`src/rtl/tick_meter_pkg.sv`:
```
// ----------------------------------------------------------------------------
// tick_meter_pkg
// Shared types and constants for the tick period meter.
//   meter_state_t    : measurement FSM state encoding
//   MIN_SYNC_STAGES  : fewest synchronizer flops allowed on the async input
//   MAX_SYNC_STAGES  : most synchronizer flops allowed on the async input
// ----------------------------------------------------------------------------
package tick_meter_pkg;

    localparam int unsigned MIN_SYNC_STAGES = 2;
    localparam int unsigned MAX_SYNC_STAGES = 4;

    typedef enum logic [1:0] {
        IDLE    = 2'd0,
        MEASURE = 2'd1,
        OVF     = 2'd2
    } meter_state_t;

endpackage : tick_meter_pkg

```
`src/rtl/sync_edge_detect.sv`:
```
// ----------------------------------------------------------------------------
// sync_edge_detect
// Brings an asynchronous pulse train into the clk domain through a flop
// chain, then compares the synchronized level with a one-cycle-delayed copy
// to produce single-cycle rise/fall strobes.
//   clk     : system clock, rising edge
//   rst     : asynchronous active-high reset
//   tick_in : asynchronous input level
//   sync    : synchronized level (last synchronizer flop)
//   rise    : one-cycle strobe on a synchronized 0->1 transition
//   fall    : one-cycle strobe on a synchronized 1->0 transition
// ----------------------------------------------------------------------------
module sync_edge_detect
    import tick_meter_pkg::*;
#(
    parameter int unsigned SYNC_STAGES = 2
) (
    input  logic clk,
    input  logic rst,
    input  logic tick_in,
    output logic sync,
    output logic rise,
    output logic fall
);

    // Reject illegal chain lengths at elaboration time.
    if (SYNC_STAGES < MIN_SYNC_STAGES || SYNC_STAGES > MAX_SYNC_STAGES) begin : g_bad_stages
        $error("sync_edge_detect: SYNC_STAGES out of range");
    end

    logic [SYNC_STAGES-1:0] sync_q;
    logic                   dly_q;

    // Synchronizer chain plus the delay flop used for edge detection.
    always_ff @(posedge clk or posedge rst) begin
        if (rst) begin
            sync_q <= '0;
            dly_q  <= 1'b0;
        end else begin
            sync_q <= {sync_q[SYNC_STAGES-2:0], tick_in};
            dly_q  <= sync_q[SYNC_STAGES-1];
        end
    end

    // Edges are decoded combinationally so the FSM acts on them at the very
    // next edge; sync and dly can never disagree in both directions at once.
    assign sync = sync_q[SYNC_STAGES-1];
    assign rise = sync_q[SYNC_STAGES-1] & ~dly_q;
    assign fall = ~sync_q[SYNC_STAGES-1] & dly_q;

endmodule : sync_edge_detect

```
`src/rtl/tick_period_meter.sv`:
```
// ----------------------------------------------------------------------------
// tick_period_meter
// Measures the period (rise to rise) and high time (rise to fall) of an
// asynchronous pulse train in clk cycles, publishes each new period with a
// one-cycle strobe, flags saturation of the interval counter, and reports
// lock when two consecutive published periods match.
//   clk          : system clock, rising edge
//   rst          : asynchronous active-high reset
//   tick_in      : measured pulse train, asynchronous to clk
//   en           : measurement enable; low parks the meter, results hold
//   clr          : synchronous clear of results, flags and state
//   period       : clk cycles between the last two synchronized rises
//   high_time    : clk cycles high in the last complete pulse
//   period_valid : one-cycle strobe when period updates
//   overflow     : sticky, counter saturated before an edge arrived
//   locked       : last two published periods were equal
// ----------------------------------------------------------------------------
module tick_period_meter
    import tick_meter_pkg::*;
#(
    parameter int unsigned N           = 28,
    parameter int unsigned SYNC_STAGES = 2
) (
    input  logic         clk,
    input  logic         rst,
    input  logic         tick_in,
    input  logic         en,
    input  logic         clr,
    output logic [N-1:0] period,
    output logic [N-1:0] high_time,
    output logic         period_valid,
    output logic         overflow,
    output logic         locked
);

    localparam logic [N-1:0] CNT_MAX = '1;
    localparam logic [N-1:0] CNT_ONE = N'(1);

    logic sync_unused;
    logic rise;
    logic fall;

    meter_state_t state_q, state_d;
    logic [N-1:0] cnt_q, cnt_d;
    logic [N-1:0] period_q, period_d;
    logic [N-1:0] high_q, high_d;
    logic         pv_q, pv_d;
    logic         ovf_q, ovf_d;
    logic         locked_q, locked_d;
    // Set once period_q holds a value published in the current run, so the
    // first publish after IDLE/OVF never reports lock.
    logic         have_prev_q, have_prev_d;

    // Input synchronization and edge detection.
    sync_edge_detect #(
        .SYNC_STAGES (SYNC_STAGES)
    ) u_sync_edge (
        .clk     (clk),
        .rst     (rst),
        .tick_in (tick_in),
        .sync    (sync_unused),
        .rise    (rise),
        .fall    (fall)
    );

    // FSM state register.
    always_ff @(posedge clk or posedge rst) begin
        if (rst) begin
            state_q <= IDLE;
        end else begin
            state_q <= state_d;
        end
    end

    // FSM next-state logic; clr and en override edge activity.
    always_comb begin
        state_d = state_q;
        if (clr || !en) begin
            state_d = IDLE;
        end else begin
            unique case (state_q)
                IDLE: begin
                    if (rise) begin
                        state_d = MEASURE;
                    end
                end
                MEASURE: begin
                    if (!rise && (cnt_q == CNT_MAX)) begin
                        state_d = OVF;
                    end
                end
                OVF: begin
                    if (rise) begin
                        state_d = MEASURE;
                    end
                end
                default: state_d = IDLE;
            endcase
        end
    end

    // FSM output logic: next values for the counter and result registers.
    always_comb begin
        cnt_d       = cnt_q;
        period_d    = period_q;
        high_d      = high_q;
        pv_d        = 1'b0;
        ovf_d       = ovf_q;
        locked_d    = locked_q;
        have_prev_d = have_prev_q;

        if (clr) begin
            cnt_d       = '0;
            period_d    = '0;
            high_d      = '0;
            ovf_d       = 1'b0;
            locked_d    = 1'b0;
            have_prev_d = 1'b0;
        end else if (!en) begin
            cnt_d       = '0;
            have_prev_d = 1'b0;
        end else begin
            unique case (state_q)
                IDLE: begin
                    // First rise only opens the interval; nothing to publish.
                    cnt_d = rise ? CNT_ONE : '0;
                end
                MEASURE: begin
                    if (rise) begin
                        period_d    = cnt_q;
                        pv_d        = 1'b1;
                        locked_d    = have_prev_q && (cnt_q == period_q);
                        have_prev_d = 1'b1;
                        cnt_d       = CNT_ONE;
                    end else if (cnt_q == CNT_MAX) begin
                        // Saturate rather than wrap; the interval is lost.
                        ovf_d       = 1'b1;
                        locked_d    = 1'b0;
                        have_prev_d = 1'b0;
                    end else begin
                        cnt_d = cnt_q + CNT_ONE;
                    end
                    if (fall) begin
                        high_d = cnt_q;
                    end
                end
                OVF: begin
                    // Restart timing on the next rise but discard that interval.
                    if (rise) begin
                        cnt_d = CNT_ONE;
                    end
                end
                default: cnt_d = '0;
            endcase
        end
    end

    // Interval counter.
    always_ff @(posedge clk or posedge rst) begin
        if (rst) begin
            cnt_q <= '0;
        end else begin
            cnt_q <= cnt_d;
        end
    end

    // Published results and status flags.
    always_ff @(posedge clk or posedge rst) begin
        if (rst) begin
            period_q    <= '0;
            high_q      <= '0;
            pv_q        <= 1'b0;
            ovf_q       <= 1'b0;
            locked_q    <= 1'b0;
            have_prev_q <= 1'b0;
        end else begin
            period_q    <= period_d;
            high_q      <= high_d;
            pv_q        <= pv_d;
            ovf_q       <= ovf_d;
            locked_q    <= locked_d;
            have_prev_q <= have_prev_d;
        end
    end

    assign period       = period_q;
    assign high_time    = high_q;
    assign period_valid = pv_q;
    assign overflow     = ovf_q;
    assign locked       = locked_q;

endmodule : tick_period_meter

```
`config.mk`:
```
export PLATFORM = asap7
export DESIGN_NAME = tick_period_meter
export DESIGN_NICKNAME = d
export VERILOG_FILES = /design/src/rtl/tick_meter_pkg.sv /design/src/rtl/sync_edge_detect.sv /design/src/rtl/tick_period_meter.sv
export SDC_FILE = /design/constraint.sdc
export NUM_CORES = 1
export LEC_CHECK = 0
export BUFFER_PORTS_ARGS = -buffer_cell BUFx2_ASAP7_75t_R
export CORE_ASPECT_RATIO = 1.75
export CORE_MARGIN = 3
export CORE_UTILIZATION = 50
export CORNER = TC
export CTS_CLUSTER_DIAMETER = 15
export DETAILED_ROUTE_END_ITERATION = 12
export HOLD_SLACK_MARGIN = 12.0
export PLACE_DENSITY_LB_ADDON = 0.3
export SLEW_MARGIN = 20
export SYNTH_ARGS = -nofsm -noshare
export SYNTH_HDL_FRONTEND = slang
export SYNTH_HIERARCHICAL = 1
export SYNTH_MINIMUM_KEEP_SIZE = 0
export SYNTH_SLANG_ARGS = --single-unit
```
`constraint.sdc`:
```
# times in ps, capacitances in fF
create_clock -name clk -period 830 [get_ports clk]
set_input_delay 0 -clock clk [delete_from_list [all_inputs] [get_ports clk]]
set_output_delay 0 -clock clk [all_outputs]
set_load 5 [all_outputs]
```
==> results of run 1 <==
## worst max-delay path, cell delays in order, from the launching register on
cell	delay [ps]
DFFASRHQNx1	96
OR5x1	75
OR4x1	60
NOR3x1	56
BUFx6f	41
OR4x1	21
AND3x1	24
## per-layer routing
layer | routed length, um | up-vias | global-route usage, % | share of wire, %
M5 | 70 | 0 | 1.848 | 4.2
M2 | 483 | 2803 | 11.12 | 29
M6 | 0 | 0 | 0 | 0
M4 | 152 | 72 | 2.051 | 9.1
M3 | 958 | 321 | 14.21 | 58
M7 | 0 | - | 0 | 0
M1 | - | 1810 | - | -
## final timing paths
check	endpoint	slack, ps	cells past startpoint
min in group clk	u_sync_edge/sync_q[0]	16	6
max	cnt_q[25]	432	6
min	u_sync_edge/sync_q[1]	16	7
max reg2reg	cnt_q[25]	432	6
max in group asynchronous	cnt_q[27]	656	7
min reg2reg	u_sync_edge/sync_q[1]	48	1
## state kept, by name, indices dropped and copies added (netlist names), 2 cells and up
signal              cells
cnt_q                  28
high_time              28
state_q                 2
u_sync_edge/sync_q      2
period                 28
## cell type report
| class | instances | area [um^2] |
|---|---|---|
| Clock buffer | 12 | 1.502 |
| Clock inverter | 4 | 0.3353 |
| Fill cell | 788 | 57.42 |
| Inverter | 82 | 3.660 |
| Multi-Input combinational cell | 248 | 29.92 |
| Sequential cell | 93 | 35.25 |
| Tap cell | 116 | 3.383 |
| Tie cell | 93 | 4.068 |
| Timing Repair Buffer | 87 | 6.532 |
## metrics by stage
step	power, mW	worst slack [ps]	cell area, um^2	util (%)	hold WS [ps]
2_1_floorplan	0.08530	492.4	76.55	-	-14.46
3_3_place_gp	0.08649	372.3	81.14	57.11	5.717
3_5_place_dp	0.08659	440.9	81.43	57.32	5.688
4_1_cts	0.1665	436.4	84.65	59.59	13.43
5_1_grt	0.1710	426.1	84.65	59.59	14.28
6_report	0.1663	432.3	84.65	59.59	15.91
## synthesized netlist by cell type
cell type / instances
BUFx2: 36
BUFx3: 9
NAND2x1: 6
OA211x2: 13
AND5x1: 2
AO211x2: 1
AND2x2: 6
AOI211x1: 2
XOR2x2: 20
AOI221x1: 1
AND4x1: 7
OR4x2: 1
DFFASRHQNx1: 93
INVx1: 81
OR4x1: 25
OA21x2: 5
AO21x1: 6
NOR3x1: 3
AO31x2: 3
NOR2x1: 11
OR3x1: 22
OAI22x1: 57
AO22x1: 4
BUFx6f: 2
AND2x4: 1
OAI21x1: 19
XNOR2x2: 2
INVx4: 1
OR2x2: 6
AOI21x1: 5
TIEHIx1: 2
OR5x1: 8
AND3x1: 12
## where the power goes
group	leakage, nW	internal (mW)	total (mW)	switching (mW)
clock network	2.31	0.0358	0.0806	0.0448
logic	44.2	0.00251	0.0131	0.0106
registers	13.1	0.0720	0.0725	0.000456
total	59.6	0.110	0.166	0.0558
## cells by family (layout without fill, tap and decap cells)
family,after synthesis,in the layout,synth area share [%]
buf+inv,129,185,10.11
compound gates,116,116,21.60
simple gates,110,110,14.73
flops,93,93,48.58
xor+xnor,22,22,4.862
other cells,2,93,0.1206
## what timing repair did
action | 4_1_cts | 5_1_grt
endpoints found under the hold margin | 51 | 0
hold buffers | 19 | 0
gates resized for setup | 0 | 0
==> impl_metrics.yaml, run 1 <==
sta:
  drv_slew: 0
  finalSetupViolations: 0
  worst_pin_slew_ps: 229.2
  fin_crit_sh_pct: 47.92
  relSlewSlack_pct: 28.37
  grt_setup_unrepaired: "no"
  hold_viol: 0
  fmaxAchievable_mhz: 2514
  skew_ps: 5.529
  tns_ps: 0
  min_period_ps: 397.7
run_status:
  status: "finished, final reports clean"
drt:
  routed_via_density: 6.811
  antenna_left: 0
  firstDrtPassIters: 5
  drc: 0
  wire_per_inst_um: 2.264
  drt-initial-drc-count: 176
  vias: 5006
  routed_wl_um: 1664
power:
  p_leak_nw: 59.65
  power.density_nw_per_um2: 1964
  ir_drop_mv: 0.8408
synth:
  netlist.top_cell.by_area: "DFFASRHQNx1"
  syn_avg_cell_area_um2: 0.1537
  yosysSeqAreaShare_pct: 48.58
  synth_top_area_share_pct: 48.58
  synthCells: 472
  synth_area_um2: 72.57
  yosysUniqueCellTypes: 33
  ys_seq_elements: 93
  ys_warn_count: 33
  synth_area_leaders: "DFFASRHQNx1, OAI22x1, INVx1"
die:
  io_pins: 64
  core-area_um2: 142.1
  fp.dieW_um: 15.11
  dieArea_um2: 331.4
  initial_core_util_pct: 51.08
  die_h_um: 21.94
  num_rows: 58
cts:
  numCtsBuffers: 9
  clk_pin_slew_worst_paths_ps: 28
  cts_buffer_depth: 2
  clk_latency_ps: 66
  cts_tree: "done"
  clkSinkCount: 93
  postCtsSetupBuffers: 0
  cts-root-buf: "BUFx4"
  cts_max_level: 3
layout:
  syn_to_final_growth_pct: 16.66
  antennaDiodeCount: 0
  fin_nets: 619
  stdcell_count: 735
  drive_above_1_share_pct: 26.66
  mostFrequentLayoutCells: "DFFASRHQNx1, TIEHIx1, BUFx2"
global_route:
  overflow: 0
  grt_max_degree: 49
  grt_first_pass_wirelength_um: 2603
  track_usage_pct: 6.097
  grt_pass1_vias: 4609
placement:
  dpl.cell_count: 700
  port_buffers: 63
  gp_congestion: 0.5784
  dp_hpwl_um: 1280
critical_path:
  startpoint_type: "flop"
  arrival_ps: 444
  end_kind: "flop"
  reg2reg_from: "cnt_q[17]"
  crit_type: "reg2reg"
  crit_start: "cnt_q[17]"
  crit_path_max_fanout: 14
  required_ps: 877
flow_run:
  maxCapViolations: 0
min_path:
  hp-class: "in2async"
Note: power is estimated with default switching activity, not from simulation.
==> inputs of run 2 (changes only) <==
--- a/config.mk
+++ b/config.mk
@@ -5,6 +5,7 @@
 export SDC_FILE = /design/constraint.sdc
 export NUM_CORES = 1
 export LEC_CHECK = 0
+export ABC_AREA = 1
 export BUFFER_PORTS_ARGS = -buffer_cell BUFx2_ASAP7_75t_R
 export CORE_ASPECT_RATIO = 1.75
 export CORE_MARGIN = 3
==> constraint.sdc (replaced) <==
# times in ps, capacitances in fF
create_clock -name clk -period 406 [get_ports clk]
set_input_delay 0 -clock clk [delete_from_list [all_inputs] [get_ports clk]]
set_output_delay 0 -clock clk [all_outputs]
set_load 5 [all_outputs]
==> impl_metrics.yaml, run 2 <==
sta:
  drv_slew: 0
  whs_ps: 14.71
  relSlewSlack_pct: 32.23
  hold_viol: 0
  finalSetupViolations: 0
  worst_pin_slew_ps: 216.9
  min_period_ps: 366.5
  fmaxAchievable_mhz: 2729
  fin_crit_sh_pct: 90.26
  grt_setup_unrepaired: "no"
  skew_ps: 5.250
  tns_ps: 0
critical_path:
  crit_path_max_fanout: 19
  end_kind: "flop"
  startpoint_type: "flop"
  crit_type: "reg2reg"
  required_ps: 462
  arrival_ps: 423
layout:
  layout_commonest_cell: "INVx1"
  syn_to_final_growth_pct: 17.12
  regArea_um2: 35.25
  fin_util_pct: 60.34
  mostFrequentLayoutCells: "INVx1, DFFASRHQNx1, TIEHIx1"
  fin_nets: 685
  multi_input_area_um2: 33.42
  antennaDiodeCount: 0
  drive_above_1_share_pct: 23.07
  fillCellCount: 779
cts:
  numCtsBuffers: 9
  clk_pin_slew_worst_paths_ps: 27
  cts-root-buf: "BUFx4"
  postCtsSetupBuffers: 0
  cts_max_level: 3
  cts_tree: "done"
  clkSinkCount: 93
  cts_buffer_depth: 2
  clk_latency_ps: 66
  cts_resized: 0
drt:
  drt-initial-drc-count: 142
  firstDrtPassIters: 4
  vias: 5355
  routed_via_density: 6.669
  drc: 0
  wire_per_inst_um: 2.207
  routed_wl_um: 1772
  antenna_left: 0
power:
  ir_drop_mv: 1.585
  p_leak_nw: 62.01
  power.density_nw_per_um2: 3795
  total_power_uw: 338.8
die:
  initial_core_util_pct: 51.52
  die_h_um: 22.33
  dieArea_um2: 342.4
  io_pins: 64
  core-area_um2: 148.0
  fp.dieW_um: 15.33
  num_rows: 59
global_route:
  grt_max_degree: 68
  grt_first_pass_wirelength_um: 2733
  overflow: 0
  track_usage_pct: 6.229
  grt_pass1_vias: 4929
run_status:
  status: "finished, final reports clean"
synth:
  synthCells: 521
  yosysSeqAreaShare_pct: 46.25
  netlist.top_cell.by_area: "DFFASRHQNx1"
  synth_common_cells: "INVx1, DFFASRHQNx1, AO32x1"
  synth_area_um2: 76.22
  ys_warn_count: 33
  yosysUniqueCellTypes: 32
  synth_top_area_share_pct: 46.25
  syn_avg_cell_area_um2: 0.1463
  ys_seq_elements: 93
  synth_area_leaders: "DFFASRHQNx1, AO32x1, INVx1"
  synth.most_common_cell: "INVx1"
  synth_ff_type: "DFFASRHQNx1"
  async_flop_share_pct: 100.0
flow_run:
  maxCapViolations: 0
placement:
  port_buffers: 63
  gp_congestion: 0.5562
  dp_hpwl_um: 1372
min_path:
  hp-class: "in2reg"
-- run 2: changes by cell type after synthesis, sizes merged, moves of 8 or more --
cell,before,now
XNOR2,2,18
AO32,0,56
BUF,47,31
NAND3,0,8
OAI22,57,16
OA211,13,0
NAND2,6,44
INV,82,106
OAI21,19,31
OR5,8,0
OR4,26,1
NOR2,11,54
OR3,22,4
-- run 2: where the power goes --
group / internal [mW] / switching, mW
logic: 0.00555 / 0.0225
registers: 0.147 / 0.000942
clock network: 0.0738 / 0.0887
-- run 2: kinds of logic (layout without fill, tap and decap cells) --
kind of cell,Yosys count,count (layout),synth area share [%]
buffers and inverters,137,210,9.793
AND/OR/NAND/NOR,132,132,17.43
AO/OA/AOI/OAI,124,124,19.47
flip-flops,93,93,46.25
XOR/XNOR,33,33,6.943
other,2,93,0.1148
-- run 2: per-layer routing --
layer  vias to the layer above  wire (um)  track usage, %
M1                        1942          -               -
M2                        3043        527           11.18
M3                         324       1021           14.71
M4                          46        185           2.621
M5                           0         36           1.275
M6                           0          0               0
M7                           -          0               0
-- run 2: worst paths after layout --
path	startpoint	end	slack, ps	cells after the start
hold reg to reg	u_sync_edge/sync_q[0]	u_sync_edge/sync_q[1]	47	1
hold / removal	en	cnt_q[0]	15	6
setup / recovery	cnt_q[5]	cnt_q[13]	40	7
min in group asynchronous	rst	u_sync_edge/sync_q[0]	16	7
setup reg to reg	cnt_q[5]	cnt_q[13]	40	7
max in group asynchronous	rst	cnt_q[27]	252	7
-- run 2: area by class of cell --
class	count	area share (%)
Multi-Input combinational cell	289	37.43
Timing Repair Buffer	88	7.366
Tie cell	93	4.557
Clock inverter	2	0.1960
Tap cell	118	3.854
Clock buffer	14	1.813
Inverter	106	5.292
Sequential cell	93	39.49
-- run 2: worst max-delay path, cell delays in order (launching register included) --
cell	delay [ps]
DFFASRHQNx1	89
NOR2x1	37
NAND2x2	27
NOR2x2	27
NAND2x2	32
NOR3x2	35
NOR2x2	64
OAI22x1	29
-- run 2: repair_timing --
action                                  CTS  global route
endpoints found under the hold margin    80             0
hold buffers                             18             0
endpoints found under the setup margin    0             0
-- run 2: per-stage QoR --
stage | cells | setup WS (ps) | area, um^2
after global placement | 769 | 64.47 | 86.17
after floorplan | 612 | 80.89 | 80.20
after global routing | 803 | 36.54 | 89.27
after CTS | 803 | 52.96 | 89.27
after detailed placement | 769 | 55.94 | 86.17
final | 803 | 39.55 | 89.27
==> inputs of run 3 (changes only) <==
--- a/config.mk
+++ b/config.mk
@@ -15,6 +15,7 @@
 export DETAILED_ROUTE_END_ITERATION = 12
 export HOLD_SLACK_MARGIN = 12.0
 export PLACE_DENSITY_LB_ADDON = 0.3
+export RECOVER_POWER = 25
 export SLEW_MARGIN = 20
 export SYNTH_ARGS = -nofsm -noshare
 export SYNTH_HDL_FRONTEND = slang
==> constraint.sdc (replaced) <==
# times in ps, capacitances in fF
create_clock -name clk -period 325 [get_ports clk]
set_input_delay 0 -clock clk [delete_from_list [all_inputs] [get_ports clk]]
set_output_delay 0 -clock clk [all_outputs]
set_load 5 [all_outputs]
==> impl_metrics.yaml, run 3 (synthesis gave the netlist of run 2 again) <==
run_status:
  status: "finished with violations"
  violations: "slew limit"
critical_path:
  end_kind: "flop"
  crit_type: "reg2reg"
  startpoint_type: "flop"
  arrival_ps: 356
  crit_path_max_fanout: 4
  required_ps: 373
die:
  num_rows: 59
  dieArea_um2: 342.4
  io_pins: 64
  core-area_um2: 148.0
  die_h_um: 22.33
  initial_core_util_pct: 51.52
  fp.dieW_um: 15.33
cts:
  cts_tree: "done"
  clkSinkCount: 93
  cts_resized: 0
  numCtsBuffers: 9
  cts-root-buf: "BUFx4"
  cts_max_level: 3
  clk_latency_ps: 66
  clk_pin_slew_worst_paths_ps: 30
  cts_buffer_depth: 2
drt:
  m2_length_um: 533
  vias: 5345
  drc: 0
  routed_wl_um: 1759
  drt-initial-drc-count: 124
  m3_length_um: 1005
  dr_wl_m4_um: 184
  antenna_left: 0
  wire_per_inst_um: 2.114
  firstDrtPassIters: 4
  routed_via_density: 6.424
layout:
  fin_nets: 714
  drive_above_1_share_pct: 26.05
  fillCellCount: 815
  syn_to_final_growth_pct: 20.95
  antennaDiodeCount: 0
  finalInstanceArea_um2: 92.19
  mostFrequentLayoutCells: "INVx1, DFFASRHQNx1, TIEHIx1"
  fin_util_pct: 62.31
  layout_commonest_cell: "INVx1"
placement:
  dp_hpwl_um: 1371
  gp_congestion: 0.5710
  port_buffers: 63
  placed_area_um2: 88.33
sta:
  min_period_ps: 307.8
  whs_ps: 12.03
  grt_setup_unrepaired: "no"
  relSlewSlack_pct: -1.286
  drv_slew: 38
  fin_crit_sh_pct: 94.71
  fmaxAchievable_mhz: 3249
  worst_pin_slew_ps: 324.1
  finalSetupViolations: 0
  skew_ps: 5.066
  hold_viol: 0
  tns_ps: 0
global_route:
  grt_max_degree: 58
  overflow: 0
  grt_first_pass_wirelength_um: 2739
  grt_pass1_vias: 5075
  track_usage_pct: 6.235
flow_run:
  maxCapViolations: 0
power:
  ir_drop_mv: 2.265
  p_leak_nw: 67.76
  power.density_nw_per_um2: 4790
  total_power_uw: 441.6
min_path:
  hp-class: "in2async"
## run 3: cell types whose count changed in the layout (fill, tap and decap cells not counted), sizes merged
cell,previous run,this run
BUF,102,130
CKINVDC,0,1
## run 3: path summary, 6_finish.rpt
path                                       start               endpoint  slack [ps]  depth (start not counted)
hold / removal                               rst  u_sync_edge/sync_q[0]          12                          7
min in group clk                              en            have_prev_q          24                          7
setup / recovery                        cnt_q[9]            have_prev_q          17                          9
setup reg to reg                        cnt_q[9]            have_prev_q          17                          9
max in group asynchronous                    rst             period[13]          57                          7
hold reg to reg            u_sync_edge/sync_q[0]  u_sync_edge/sync_q[1]          47                          1
## run 3: cell type report
type	count	area [um^2]	share of cell area, %
Tap cell	118	3.441	3.732
Inverter	106	4.695	5.093
Tie cell	93	4.068	4.412
Sequential cell	93	35.25	38.24
Clock buffer	13	1.677	1.819
Clock inverter	3	0.4811	0.5219
Timing Repair Buffer	117	9.156	9.932
Multi-Input combinational cell	289	33.42	36.25
## run 3: timing repair
action                                 in CTS  in global routing
hold buffers                               18                  1
endpoints found under the hold margin      77                  1
setup endpoints to repair                   0                  5
setup buffers                               0                  4
## run 3: critical path, cell delays in order, from the launching register on
cell and delay (ps):
DFFASRHQNx1 77, NOR2x1 27, NAND2x1 30, NOR2x1 32
NAND2x2 30, NOR2x1 29, NOR2x1 19, OAI21x1 11
BUFx2 20, OAI21x1 11
## run 3: layer usage
| layer | up-vias | GRT usage [%] | share of wire, % |
|---|---|---|---|
| M2 | 3014 | 11.53 | 30 |
| M6 | 0 | 0 | 0 |
| M1 | 2000 | - | - |
| M3 | 289 | 14.50 | 57 |
| M5 | 0 | 1.286 | 2.0 |
| M4 | 42 | 2.540 | 10 |
| M7 | - | 0 | 0 |
## run 3: through the flow
step,setup WS [ps],cells
6_report,17.18,832
5_1_grt,7.225,832
4_1_cts,15.27,827
3_5_place_dp,18.33,793
3_3_place_gp,23.69,793
2_1_floorplan,0.8491,612
## run 3: power breakdown
group	total (mW)	internal, mW	leakage [nW]	switching (mW)
logic	0.0374	0.00872	52.1	0.0286
registers	0.185	0.184	13.1	0.000949
clock network	0.219	0.101	2.49	0.118
total	0.442	0.294	67.8	0.148
